`src/rtl/pwm_pkg.sv`:
```
`default_nettype none
// +----------------------------------------------------------------------+
// | pwm_pkg : shared types, defaults and helpers for the PWM feed path    |
// | Rev 1.0                                                               |
// +----------------------------------------------------------------------+
package pwm_pkg;

  localparam int DC_WIDTH_DEF = 8;
  localparam int N_CH_DEF     = 8;

  typedef enum logic [1:0] {
    FILL = 2'd0,
    FULL = 2'd1,
    DROP = 2'd2
  } fill_state_t;

  // Ceiling log2; returns 0 for values <= 1.
  function automatic int clog2(input int value);
    int r;
    r = 0;
    while ((1 << r) < value) r = r + 1;
    return r;
  endfunction

endpackage
`default_nettype wire

```
`src/rtl/pwm_strobe_gen.sv`:
```
`default_nettype none
// +----------------------------------------------------------------------+
// | pwm_strobe_gen : prescaled STB_CLK strobe plus PWM period counter     |
// | Rev 1.0                                                               |
// +----------------------------------------------------------------------+
module pwm_strobe_gen
  import pwm_pkg::*;
#(
  parameter int PRESCALE = 4,
  parameter int DC_WIDTH = DC_WIDTH_DEF
) (
  input  logic CLK,
  input  logic RESET,
  output logic STB_CLK,
  output logic PERIOD_END
);

  localparam int c_PRE_W = (clog2(PRESCALE) > 0) ? clog2(PRESCALE) : 1;
  localparam logic [c_PRE_W-1:0] c_PRE_LAST = c_PRE_W'(PRESCALE - 1);

  logic [c_PRE_W-1:0]  r_pre_cnt;
  logic [c_PRE_W-1:0]  w_pre_nxt;
  logic [DC_WIDTH-1:0] r_per_cnt;
  logic                r_stb;

  assign w_pre_nxt = (r_pre_cnt == c_PRE_LAST) ? '0 : r_pre_cnt + 1'b1;

  // Strobe is registered from the next count so it lines up with pre_cnt==PRESCALE-1.
  always_ff @(posedge CLK or posedge RESET) begin
    if (RESET) begin
      r_pre_cnt <= '0;
      r_stb     <= 1'b0;
      r_per_cnt <= '0;
    end else begin
      r_pre_cnt <= w_pre_nxt;
      r_stb     <= (w_pre_nxt == c_PRE_LAST);
      if (r_stb) r_per_cnt <= r_per_cnt + 1'b1;
    end
  end

  assign STB_CLK    = r_stb;
  assign PERIOD_END = r_stb && (&r_per_cnt);

endmodule
`default_nettype wire

```
`src/rtl/pwm_dc_loader.sv`:
```
`default_nettype none
// +----------------------------------------------------------------------+
// | pwm_dc_loader : double-buffered duty-cycle row loader for PWM bank    |
// | Rev 1.0                                                               |
// +----------------------------------------------------------------------+
module pwm_dc_loader
  import pwm_pkg::*;
#(
  parameter int N_CH     = N_CH_DEF,
  parameter int DC_WIDTH = DC_WIDTH_DEF,
  parameter int PRESCALE = 4,
  parameter int N_ROWS   = 8
) (
  input  logic                       CLK,
  input  logic                       RESET,
  input  logic                       IN_VALID,
  output logic                       IN_READY,
  input  logic [DC_WIDTH-1:0]        IN_DATA,
  input  logic                       IN_LAST,
  output logic                       STB_CLK,
  output logic [N_CH*DC_WIDTH-1:0]   DC_BUS,
  output logic [clog2(N_ROWS)-1:0]   ROW_SEL,
  output logic                       ROW_EN,
  output logic                       FRAME_START,
  output logic                       UNDERRUN,
  output logic                       ERR_LEN
);

  localparam int c_IDX_W = (clog2(N_CH) > 0) ? clog2(N_CH) : 1;
  localparam int c_ROW_W = clog2(N_ROWS);
  localparam logic [c_IDX_W-1:0] c_IDX_LAST = c_IDX_W'(N_CH - 1);
  localparam logic [c_ROW_W-1:0] c_ROW_LAST = c_ROW_W'(N_ROWS - 1);

  fill_state_t               r_state;
  fill_state_t               w_state_nxt;
  logic [c_IDX_W-1:0]        r_idx;
  logic [c_IDX_W-1:0]        w_idx_nxt;
  logic                      w_xfer;
  logic                      w_wr_en;
  logic                      w_err_len;
  logic                      w_swap;
  logic                      w_period_end;
  logic [DC_WIDTH-1:0]       r_shadow [N_CH];
  logic [N_CH*DC_WIDTH-1:0]  w_shadow_flat;
  logic                      r_ready;
  logic [N_CH*DC_WIDTH-1:0]  r_dc_bus;
  logic [c_ROW_W-1:0]        r_row_sel;
  logic                      r_row_en;
  logic                      r_frame_start;
  logic                      r_underrun;
  logic                      r_err_len;

  pwm_strobe_gen #(
    .PRESCALE (PRESCALE),
    .DC_WIDTH (DC_WIDTH)
  ) u_strobe (
    .CLK        (CLK),
    .RESET      (RESET),
    .STB_CLK    (STB_CLK),
    .PERIOD_END (w_period_end)
  );

  assign w_xfer = IN_VALID && r_ready;

  always_comb begin
    w_state_nxt = r_state;
    w_idx_nxt   = r_idx;
    w_wr_en     = 1'b0;
    w_err_len   = 1'b0;
    w_swap      = 1'b0;
    case (r_state)
      FILL: begin
        if (w_xfer) begin
          w_wr_en = 1'b1;
          if (r_idx == c_IDX_LAST) begin
            w_idx_nxt = '0;
            if (IN_LAST) begin
              w_state_nxt = FULL;
            end else begin
              w_err_len   = 1'b1;
              w_state_nxt = DROP;
            end
          end else if (IN_LAST) begin
            w_err_len = 1'b1;
            w_idx_nxt = '0;
          end else begin
            w_idx_nxt = r_idx + 1'b1;
          end
        end
      end
      DROP: begin
        if (w_xfer && IN_LAST) w_state_nxt = FILL;
      end
      FULL: begin
        // Only a row that was already complete at the start of the cycle may swap.
        if (w_period_end) begin
          w_swap      = 1'b1;
          w_state_nxt = FILL;
        end
      end
      default: w_state_nxt = FILL;
    endcase
  end

  always_ff @(posedge CLK or posedge RESET) begin
    if (RESET) begin
      r_state       <= FILL;
      r_idx         <= '0;
      r_ready       <= 1'b0;
      r_dc_bus      <= '0;
      r_row_sel     <= '0;
      r_row_en      <= 1'b0;
      r_frame_start <= 1'b0;
      r_underrun    <= 1'b0;
      r_err_len     <= 1'b0;
    end else begin
      r_state       <= w_state_nxt;
      r_idx         <= w_idx_nxt;
      r_ready       <= (w_state_nxt != FULL);
      r_err_len     <= w_err_len;
      r_underrun    <= w_period_end && (r_state != FULL);
      r_frame_start <= 1'b0;
      if (w_swap) begin
        r_dc_bus <= w_shadow_flat;
        r_row_en <= 1'b1;
        if (r_row_sel == c_ROW_LAST) begin
          r_row_sel     <= '0;
          r_frame_start <= 1'b1;
        end else begin
          r_row_sel <= r_row_sel + 1'b1;
        end
      end
    end
  end

  always_ff @(posedge CLK or posedge RESET) begin
    if (RESET) begin
      for (int k = 0; k < N_CH; k++) r_shadow[k] <= '0;
    end else if (w_wr_en) begin
      r_shadow[r_idx] <= IN_DATA;
    end
  end

  for (genvar k = 0; k < N_CH; k++) begin : g_flat
    assign w_shadow_flat[k*DC_WIDTH +: DC_WIDTH] = r_shadow[k];
  end

  assign IN_READY    = r_ready;
  assign DC_BUS      = r_dc_bus;
  assign ROW_SEL     = r_row_sel;
  assign ROW_EN      = r_row_en;
  assign FRAME_START = r_frame_start;
  assign UNDERRUN    = r_underrun;
  assign ERR_LEN     = r_err_len;

endmodule
`default_nettype wire

```
`config.mk`:
```
export PLATFORM = ihp-sg13g2
export DESIGN_NAME = pwm_dc_loader
export DESIGN_NICKNAME = d
export VERILOG_FILES = /design/src/rtl/pwm_pkg.sv /design/src/rtl/pwm_strobe_gen.sv /design/src/rtl/pwm_dc_loader.sv
export SDC_FILE = /design/constraint.sdc
export NUM_CORES = 1
export LEC_CHECK = 0
export ABC_CLOCK_PERIOD_IN_PS = 3100
export BUFFER_PORTS_ARGS = -buffer_cell sg13g2_buf_1
export CAP_MARGIN = 20
export CORE_ASPECT_RATIO = 1.75
export CORE_UTILIZATION = 45
export CTS_BUF_LIST = sg13g2_buf_8
export DETAILED_ROUTE_END_ITERATION = 16
export PLACE_DENSITY = 0.7
export SETUP_SLACK_MARGIN = 0.2
export SYNTH_ARGS = -nofsm -noshare
export SYNTH_HDL_FRONTEND = slang
export SYNTH_SLANG_ARGS = --single-unit
```
`constraint.sdc`:
```
create_clock -name CLK -period 3.1 [get_ports CLK]
set_input_delay 0.31 -clock CLK [delete_from_list [all_inputs] [get_ports CLK]]
set_output_delay 0.31 -clock CLK [all_outputs]
set_load 0.01 [all_outputs]
```
==> impl_metrics.py, run 1 <==
metrics = {
    "outcome": {
        "status": "finished, violations left",
        "violations": "max-fanout violations",
    },
    "routing": {
        "ant_nets": 0,
        "viasPerCell": 6.30,
        "drt_wl_total_um": 17700,
        "drc": 0,
        "wl_per_cell_um": 33.0,
        "drt-initial-drc-count": 157,
        "dr.pass1.iters": 4,
        "dr_total_vias": 3384,
    },
    "layout": {
        "final_layout_size_suffix_gt1_share_pct": 10.6,
        "post-route-util_pct": 54.3,
        "area.growth.synth_to_final_pct": 17.3,
        "layout.cells.non_filler": 537,
        "final_nets": 543,
        "diodes": 0,
        "fin_area_sq_um": 12700,
        "fillers": 1217,
    },
    "grt": {
        "grt_max_degree": 17,
        "grt_pass1_vias": 3766,
        "grt_remaining_overflow": 0,
        "grt_pass1_wl_um": 27700,
        "antenna_found_initial": 0,
        "grtUsageTotal_pct": 6.82,
    },
    "setup_path": {
        "required_ns": 3.28,
        "worstPathArrival_ns": 1.97,
        "reg2reg_depth": 5,
        "crit_path_end_kind": "flop",
        "r2r_end": "DC_BUS[34]",
        "cp-start-kind": "flop",
        "path_max_fanout": 8,
        "r2r-start": "u_strobe.STB_CLK",
        "worstSetupPathType": "flop to flop",
        "r2r_setup_slack_ns": 1.31,
    },
    "sta": {
        "fin_crit_ns": 1.79,
        "period_share_pct": 57.8,
        "timing.hold.ws_ns": 0.274,
        "drv_slew": 0,
        "fmax_mhz": 558,
        "finClkSkew_ns": 0.00802,
        "drv_fanout": 1,
        "rsz0062_at_grt": "false",
        "worst_pin_slew_ns": 0.673,
        "finalSetupTns_ns": 0,
        "max_slew_margin_pct": 73.1,
        "finalHoldViolCount": 0,
        "setup_viol": 0,
    },
    "clock_tree": {
        "cts_made_buffers": 49,
        "max-clock-path-buffers": 3,
        "tritoncts": "built",
        "cts.clk_slew.worst_paths_ns": 0.02,
        "cts.root.buffer_cell": "buf_8",
        "clk_latency_ns": 0.30,
        "ctsResizeCount": 0,
        "cts_setup_buffers": 0,
        "cts_hold_repair.buffers": 0,
        "cts.sinks": 152,
        "h-tree-depth": 5,
    },
    "pwr": {
        "p_leak_uw": 0.755,
        "power_density_nw_per_um2": 417,
        "peakVddDrop_mv": 3.50,
    },
    "yosys": {
        "ys.flop_type": "dfrbpq_1",
        "synth_cell_type_count": 24,
        "synth-seq-cells": 152,
        "synth_nets": 387,
        "synth-seq-area-share_pct": 68.6,
        "synth_cells": 375,
        "syn_area_per_cell_sq_um": 28.9,
        "syn-cell-area_sq_um": 10900,
        "yosys_warnings": 1,
    },
    "placed_design": {
        "gp_congestion": 0.497,
        "placed_area_sq_um": 11500,
        "dp.final_hpwl_um": 13000,
        "dpl.cell_count": 480,
        "port_buffers": 84,
    },
    "floorplan": {
        "tapCellCount": 0,
        "core_area_sq_um": 23500,
        "die_y_um": 240,
        "fp.dieW_um": 152,
        "rows": 53,
        "io_pins": 85,
        "die_area_sq_um": 36600,
        "initial_core_util_pct": 46.2,
    },
    "min_path": {
        "whs_path_depth": 1,
        "holdPathEnd": "u_strobe.r_pre_cnt[0]",
        "hold_path_startpoint": "u_strobe.r_pre_cnt[0]",
        "hold_class": "flop to flop",
    },
    "job": {
        "maxCapViolations": 0,
    },
}
==> metrics by stage <==
step	setup slack, ns	power (uW)
2_1_floorplan	1.26	3490
3_3_place_gp	1.37	3570
3_5_place_dp	1.29	3590
4_1_cts	1.29	5330
5_1_grt	1.17	5480
6_report	1.31	5310
==> where the power goes <==
group / switching, uW / internal [uW]
Clock: 580 / 1160
Combinational: 127 / 210
Sequential: 121 / 3110
==> registers in the layout, summed over array words and instances (netlist names), 2 cells and up <==
name and count:
DC_BUS 64, r_shadow 64, u_strobe.r_per_cnt 8, ROW_SEL 3, r_idx 3, r_state 2, u_strobe.r_pre_cnt 2
==> Yosys cell counts (all sizes together) (2+ instances only) <==
library cell	n	share of area [%]
nand3b	2	0.23
a21oi	3	0.25
nand2b	2	0.17
a21o	5	0.59
or2	4	0.33
nor2b	5	0.42
nand3	3	0.25
xor2	5	0.67
nor4	10	1.5
mux2	128	21
inv	4	0.20
buf	17	1.9
nor2	6	0.40
dfrbpq	152	69
nand4	6	0.60
and4	2	0.27
nand2	8	0.54
and3	3	0.35
xnor2	8	1.1
==> worst max-delay path, stage by stage, from the launching register on <==
cell      delay (ns)
dfrbpq_1        0.23
nand4_1         0.35
nor4_2          0.33
buf_1           0.28
buf_1           0.26
mux2_1          0.21
==> layout make-up <==
| class | instances | area (sq um) | share of cell area, % |
|---|---|---|---|
| repair buffers | 122 | 889 | 6.98 |
| clock inverters | 8 | 43.5 | 0.342 |
| clock buffers | 49 | 1160 | 9.08 |
| flip-flops and latches | 152 | 7450 | 58.5 |
| inverters | 4 | 23.6 | 0.185 |
| multi-input cells | 202 | 3170 | 24.9 |
==> layout by cell type, fill, tap and decap left out, drive strengths merged <==
| cell type | n |
|---|---|
| buf | 171 |
| dfrbpq | 152 |
| mux2 | 128 |
| inv | 12 |
| nor4 | 10 |
| nand2 | 8 |
| xnor2 | 8 |
| nand4 | 6 |
| nor2 | 6 |
| a21o | 5 |
| xor2 | 5 |
| nor2b | 5 |
| or2 | 4 |
| nand3 | 3 |
| and3 | 3 |
| a21oi | 3 |
| nand3b | 2 |
| nand2b | 2 |
| and4 | 2 |
| and2 | 1 |
| or3 | 1 |
==> kinds of logic (layout without fill, tap and decap cells) <==
kind of cell / count (synthesis) / count (layout) / share of synthesized area, %
buf+inv: 21 / 183 / 2.14
compound gates: 8 / 8 / 0.836
mux: 128 / 128 / 21.4
xor+xnor: 13 / 13 / 1.74
simple gates: 53 / 53 / 5.27
flops: 152 / 152 / 68.6
==> layer usage <==
layer / routed length [um] / global-route usage [%] / vias to the layer above / part of all wire (%)
Metal3: 7590 / 10.3 / 28 / 43
Metal2: 10000 / 17.9 / 1565 / 57
Metal4: 99 / 0 / 0 / 0.56
Metal1: - / - / 1791 / -
Metal5: 0 / 0 / - / 0
==> worst max path at each step <==
stage	start	end	slack (ns)	depth (start not counted)
after detailed placement	u_strobe.STB_CLK	DC_BUS[34]	1.29	5
after CTS	u_strobe.STB_CLK	DC_BUS[34]	1.29	5
after global placement	u_strobe.STB_CLK	DC_BUS[40]	1.37	5
after global routing	u_strobe.STB_CLK	DC_BUS[34]	1.17	5
final	u_strobe.STB_CLK	DC_BUS[34]	1.31	5
after floorplan	RESET	DC_BUS[0]	1.26	1
(Power assumes the default switching activity.)
==> run 2, diff against run 1 <==
--- a/config.mk
+++ b/config.mk
@@ -5,14 +5,15 @@
 export SDC_FILE = /design/constraint.sdc
 export NUM_CORES = 1
 export LEC_CHECK = 0
-export ABC_CLOCK_PERIOD_IN_PS = 3100
+export ABC_AREA = 1
+export ABC_CLOCK_PERIOD_IN_PS = 1500
 export BUFFER_PORTS_ARGS = -buffer_cell sg13g2_buf_1
 export CAP_MARGIN = 20
 export CORE_ASPECT_RATIO = 1.75
 export CORE_UTILIZATION = 45
 export CTS_BUF_LIST = sg13g2_buf_8
 export DETAILED_ROUTE_END_ITERATION = 16
-export PLACE_DENSITY = 0.7
+export PLACE_DENSITY = 0.69
 export SETUP_SLACK_MARGIN = 0.2
 export SYNTH_ARGS = -nofsm -noshare
 export SYNTH_HDL_FRONTEND = slang
==> constraint.sdc (replaced) <==
create_clock -name CLK -period 1.5 [get_ports CLK]
set_input_delay 0.15 -clock CLK [delete_from_list [all_inputs] [get_ports CLK]]
set_output_delay 0.15 -clock CLK [all_outputs]
set_load 0.01 [all_outputs]
==> impl_metrics.py, run 2 <==
metrics = {
    "outcome": {
        "status": "finished, violations left",
        "violations": "max-fanout violations",
    },
    "grt": {
        "grt_max_degree": 17,
        "grt_pass1_wl_um": 34300,
        "grt_remaining_overflow": 0,
        "antenna_found_initial": 0,
        "grtUsageTotal_pct": 7.84,
        "grt_pass1_vias": 5058,
    },
    "placed_design": {
        "gp_congestion": 0.496,
        "pre_cts_slack_ns": 0.0888,
        "port_buffers": 84,
        "dp.final_hpwl_um": 16200,
    },
    "sta": {
        "finalSetupTns_ns": 0,
        "period_share_pct": 82.2,
        "max_slew_margin_pct": 85.9,
        "drv_fanout": 1,
        "drv_slew": 0,
        "fmax_mhz": 811,
        "fin_crit_ns": 1.23,
        "finClkSkew_ns": 0.00596,
        "worst_pin_slew_ns": 0.355,
        "setup_ws_ns": 0.266,
        "finalHoldViolCount": 0,
        "rsz0062_at_grt": "true",
        "setup_viol": 0,
    },
    "yosys": {
        "synth_cell_type_count": 22,
        "ys_top_cells_by_area": "dfrbpq_1 65%, nand2_1 13%, nand4_1 6.6%",
        "syn-cell-area_sq_um": 11500,
        "synth_cells": 610,
        "yosysMostFrequentCell": "nand2_1",
        "synth.top_cell.area_share_pct": 64.8,
        "yosys_warnings": 1,
        "synth_nets": 622,
        "synth-seq-cells": 152,
        "yosysTopAreaCell": "dfrbpq_1",
        "ys.flop_type": "dfrbpq_1",
        "synth-seq-area-share_pct": 64.8,
        "synth_commonest_cells": "198 x nand2_1, 152 x dfrbpq_1, 70 x nand4_1",
        "syn_area_per_cell_sq_um": 18.8,
    },
    "clock_tree": {
        "cts_made_buffers": 49,
        "h-tree-depth": 5,
        "cts.root.buffer_cell": "buf_8",
        "cts.clk_slew.worst_paths_ns": 0.02,
        "cts_hold_repair.buffers": 0,
        "clk_latency_ns": 0.30,
        "cts.sinks": 152,
        "max-clock-path-buffers": 3,
        "tritoncts": "built",
    },
    "floorplan": {
        "die_area_sq_um": 38400,
        "initial_core_util_pct": 45.8,
        "core_area_sq_um": 25000,
        "fp.dieW_um": 156,
        "io_pins": 85,
        "die_y_um": 246,
        "rows": 55,
        "tapCellCount": 0,
    },
    "layout": {
        "diodes": 0,
        "multi_input_area_sq_um": 3360,
        "fillers": 1362,
        "area.growth.synth_to_final_pct": 18.2,
        "final_nets": 823,
        "layout_commonest_cell": "nand2_1",
        "regArea_sq_um": 7450,
        "layout.cells.most_common_list": "198 x nand2_1, 180 x buf_1, 152 x dfrbpq_1, 70 x nand4_1, 61 x o21ai_1",
        "final_layout_size_suffix_gt1_share_pct": 9.55,
    },
    "setup_path": {
        "crit_path_end_kind": "flop",
        "worstPathArrival_ns": 1.41,
        "worstSetupPathType": "flop to flop",
        "r2r_setup_slack_ns": 0.27,
        "reg2reg_depth": 8,
        "cp_slowest_cell": "dfrbpq_1",
        "cp-start-kind": "flop",
        "r2r-start": "u_strobe.STB_CLK",
        "cp-startpoint": "u_strobe.STB_CLK",
        "critical_path.cell_chain": "nand3_1 -> nor2_2 -> nand4_1 -> buf_2 -> buf_4 -> buf_1 -> nand2_1 -> nand2_1",
        "path_max_fanout": 8,
        "r2r_end": "DC_BUS[8]",
        "required_ns": 1.68,
        "cp_slowest_stage_delay_ns": 0.22,
        "cp_common_cell": "nand2_1",
    },
    "min_path": {
        "holdPathEnd": "IN_READY",
        "hold_path_startpoint": "IN_LAST",
        "hold_class": "primary input to flop",
        "whs_path_depth": 2,
    },
    "routing": {
        "dr_total_vias": 5071,
        "dr.pass1.iters": 5,
        "ant_nets": 0,
        "drc": 0,
        "drt-initial-drc-count": 259,
        "viasPerCell": 6.21,
        "drt_wl_total_um": 21900,
        "wl_per_cell_um": 26.8,
    },
    "pwr": {
        "peakVddDrop_mv": 32.1,
        "p_leak_uw": 0.791,
        "power_density_nw_per_um2": 679,
    },
    "job": {
        "maxCapViolations": 0,
    },
}
run 2: what timing repair did:
| action | in CTS | in global routing |
|---|---|---|
| pin swaps | 2 | 4 |
| endpoints found under the setup margin | 55 | 78 |
| setup buffers | 2 | 6 |
| gates resized for setup | 1 | 9 |
| gates cloned | 0 | 0 |
run 2: critical path: cells and delay by family (launching register included):
kind / cells / cell delay, ns
buf+inv: 3 / 0.37
simple gates: 5 / 0.52
flops: 1 / 0.22
run 2: layout make-up:
class	count	area share [%]
flip-flops and latches	152	54.8
multi-input cells	392	24.8
repair buffers	191	10.4
clock buffers	49	8.51
inverters	25	1.12
clock inverters	8	0.321
run 2: kinds of logic after synthesis:
kind of cell / count (synthesis) / synth area share [%]
AND/OR/NAND/NOR: 311 / 22.5
XOR/XNOR: 6 / 0.758
buffers and inverters: 66 / 5.96
AO/OA/AOI/OAI: 75 / 5.94
flip-flops: 152 / 64.8
run 2: through the flow:
step	utilization [%]	area, sq um	hold slack (ns)	std cells	power, uW
final	54.2	13600	0.114	817	9220
after global routing	54.2	13600	0.0980	817	9430
after CTS	53.9	13500	0.103	811	9230
after detailed placement	49.0	12300	0.264	752	5620
after global placement	49.0	12300	0.256	752	5620
after floorplan	-	11500	0.231	610	5570
run 2: how the worst max path moves through the flow:
| stage | to | slack (ns) | cells after the start |
|---|---|---|---|
| finish | DC_BUS[8] | 0.27 | 8 |
| global route | DC_BUS[8] | 0.16 | 8 |
| CTS | DC_BUS[8] | 0.21 | 6 |
| detailed placement | DC_BUS[8] | 0.09 | 7 |
| global placement | DC_BUS[45] | 0.18 | 7 |
| floorplan | DC_BUS[10] | 0.44 | 9 |
run 2: metal layers:
layer / GRT usage (%) / wire length (um)
Metal5: 0 / 0
Metal4: 0.333 / 828
Metal3: 11.2 / 9090
Metal2: 20.7 / 11900
run 2: where the power goes:
| group | internal, uW | total, uW | switching, uW |
|---|---|---|---|
| clock | 2400 | 3640 | 1240 |
| combinational | 17.0 | 105 | 88.3 |
| sequential | 5470 | 5470 | 0 |
==> run 3, diff against run 2 <==
--- a/config.mk
+++ b/config.mk
@@ -6,7 +6,7 @@
 export NUM_CORES = 1
 export LEC_CHECK = 0
 export ABC_AREA = 1
-export ABC_CLOCK_PERIOD_IN_PS = 1500
+export ABC_CLOCK_PERIOD_IN_PS = 1000
 export BUFFER_PORTS_ARGS = -buffer_cell sg13g2_buf_1
 export CAP_MARGIN = 20
 export CORE_ASPECT_RATIO = 1.75
==> constraint.sdc (replaced) <==
create_clock -name CLK -period 1 [get_ports CLK]
set_input_delay 0.1 -clock CLK [delete_from_list [all_inputs] [get_ports CLK]]
set_output_delay 0.1 -clock CLK [all_outputs]
set_load 0.01 [all_outputs]
==> impl_metrics.py, run 3 (synthesized netlist as in run 2, its figures left out) <==
metrics = {
    "outcome": {
        "status": "finished, violations left",
        "violations": "max-fanout violations, negative setup slack",
    },
    "placed_design": {
        "dpl.cell_count": 776,
        "placed_area_sq_um": 12700,
        "dp.final_hpwl_um": 16500,
        "gp_congestion": 0.489,
        "port_buffers": 84,
        "pre_cts_slack_ns": -0.222,
    },
    "job": {
        "maxCapViolations": 0,
    },
    "floorplan": {
        "die_area_sq_um": 38400,
        "initial_core_util_pct": 45.8,
        "die_y_um": 246,
        "core_area_sq_um": 25000,
        "rows": 55,
        "fp.dieW_um": 156,
        "io_pins": 85,
        "tapCellCount": 0,
    },
    "sta": {
        "finalHoldViolCount": 0,
        "fmax_mhz": 892,
        "period_share_pct": 112,
        "setup_ws_ns": -0.122,
        "finClkSkew_ns": 0.00795,
        "max_slew_margin_pct": 87.3,
        "setup_viol": 115,
        "drv_fanout": 1,
        "rsz0062_at_grt": "true",
        "drv_slew": 0,
        "fin_crit_ns": 1.12,
        "worst_pin_slew_ns": 0.319,
        "timing.hold.ws_ns": 0.0524,
    },
    "grt": {
        "grt_pass1_vias": 5149,
        "antenna_found_initial": 0,
        "grtUsageTotal_pct": 7.93,
        "grt_pass1_wl_um": 34900,
        "grt_remaining_overflow": 0,
        "grt_max_degree": 17,
    },
    "setup_path": {
        "worstSetupPathType": "flop to flop",
        "crit_path_end_kind": "flop",
        "worstPathArrival_ns": 1.30,
        "required_ns": 1.18,
        "cp-start-kind": "flop",
        "reg2reg_depth": 8,
        "path_max_fanout": 6,
    },
    "routing": {
        "drc": 0,
        "metal3_length_um": 8900,
        "wl_metal2_um": 12800,
        "dr_total_vias": 5146,
        "drt-initial-drc-count": 320,
        "viasPerCell": 6.03,
        "wl_metal4_um": 1070,
        "ant_nets": 0,
        "drt_wl_total_um": 22800,
        "wl_per_cell_um": 26.7,
        "dr.pass1.iters": 4,
    },
    "clock_tree": {
        "max-clock-path-buffers": 3,
        "cts.clk_slew.worst_paths_ns": 0.02,
        "cts.sinks": 152,
        "cts_made_buffers": 49,
        "h-tree-depth": 5,
        "cts.root.buffer_cell": "buf_8",
        "clk_latency_ns": 0.30,
        "tritoncts": "built",
    },
    "layout": {
        "fin_area_sq_um": 15400,
        "final_nets": 858,
        "diodes": 0,
        "layout.cells.non_filler": 854,
        "layout_commonest_cell": "dfrbpq_1",
        "area.growth.synth_to_final_pct": 34.1,
        "final_layout_size_suffix_gt1_share_pct": 32.4,
        "layout.cells.most_common_list": "149 x dfrbpq_1, 134 x buf_1, 104 x nand2_2, 103 x nand2_1, 81 x buf_8",
    },
    "min_path": {
        "hold_class": "primary input to flop",
        "whs_path_depth": 2,
    },
    "pwr": {
        "p_leak_uw": 0.725,
        "p_total_uw": 13800,
        "power_density_nw_per_um2": 899,
        "peakVddDrop_mv": 8.82,
    },
}
==> run 3: power by group <==
part	switching [uW]	total, uW	internal (uW)
clock network	1860	5470	3610
registers	0	8210	8210
logic	130	161	31.0
total	1990	13800	11800
==> run 3: final cells by class <==
class	count	area [sq um]
multi-input cells	392	3790
flip-flops and latches	152	7450
repair buffers	226	2780
inverters	25	158
clock inverters	10	54.4
clock buffers	49	1160
fillers	1248	9650
==> run 3: critical path, cell delays in order (launching register included) <==
cell and delay, ns:
dfrbpq_1 0.19, nand3_1 0.10, buf_4 0.10, nor3_2 0.12, buf_2 0.12, buf_8 0.09
buf_2 0.08, nand4_1 0.15, nand2_2 0.06
==> run 3: path summary, 6_finish.rpt <==
kind                                  startpoint                     to  slack (ns)
setup / recovery           u_strobe.r_per_cnt[1]             DC_BUS[62]       -0.12
hold / removal                           IN_LAST               IN_READY        0.05
hold reg to reg            u_strobe.r_pre_cnt[0]  u_strobe.r_pre_cnt[0]        0.27
min in group asynchronous                  RESET             DC_BUS[51]        0.18
max in group asynchronous                  RESET             DC_BUS[23]        0.52
setup reg to reg           u_strobe.r_per_cnt[1]             DC_BUS[62]       -0.12
==> run 3: metal layers <==
| layer | share of wire (%) | track usage, % |
|---|---|---|
| Metal3 | 39 | 11.4 |
| Metal5 | 0 | 0 |
| Metal4 | 4.7 | 0.195 |
| Metal2 | 56 | 21.0 |
==> run 3: per-stage QoR <==
| step | TNS (ns) | utilization (%) |
|---|---|---|
| 6_report | -5.35 | 61.5 |
| 5_1_grt | -15.79 | 61.5 |
| 4_1_cts | -4.38 | 58.4 |
| 3_5_place_dp | -10.57 | 50.9 |
| 3_3_place_gp | -7.87 | 50.9 |
| 2_1_floorplan | -0.337 | - |
==> run 3: timing repair <==
item	4_1_cts	5_1_grt
setup buffers	14	5
gates cloned	0	0
gates resized for setup	99	113
hold buffers	0	0
pin swaps	20	30
endpoints found under the setup margin	146	150
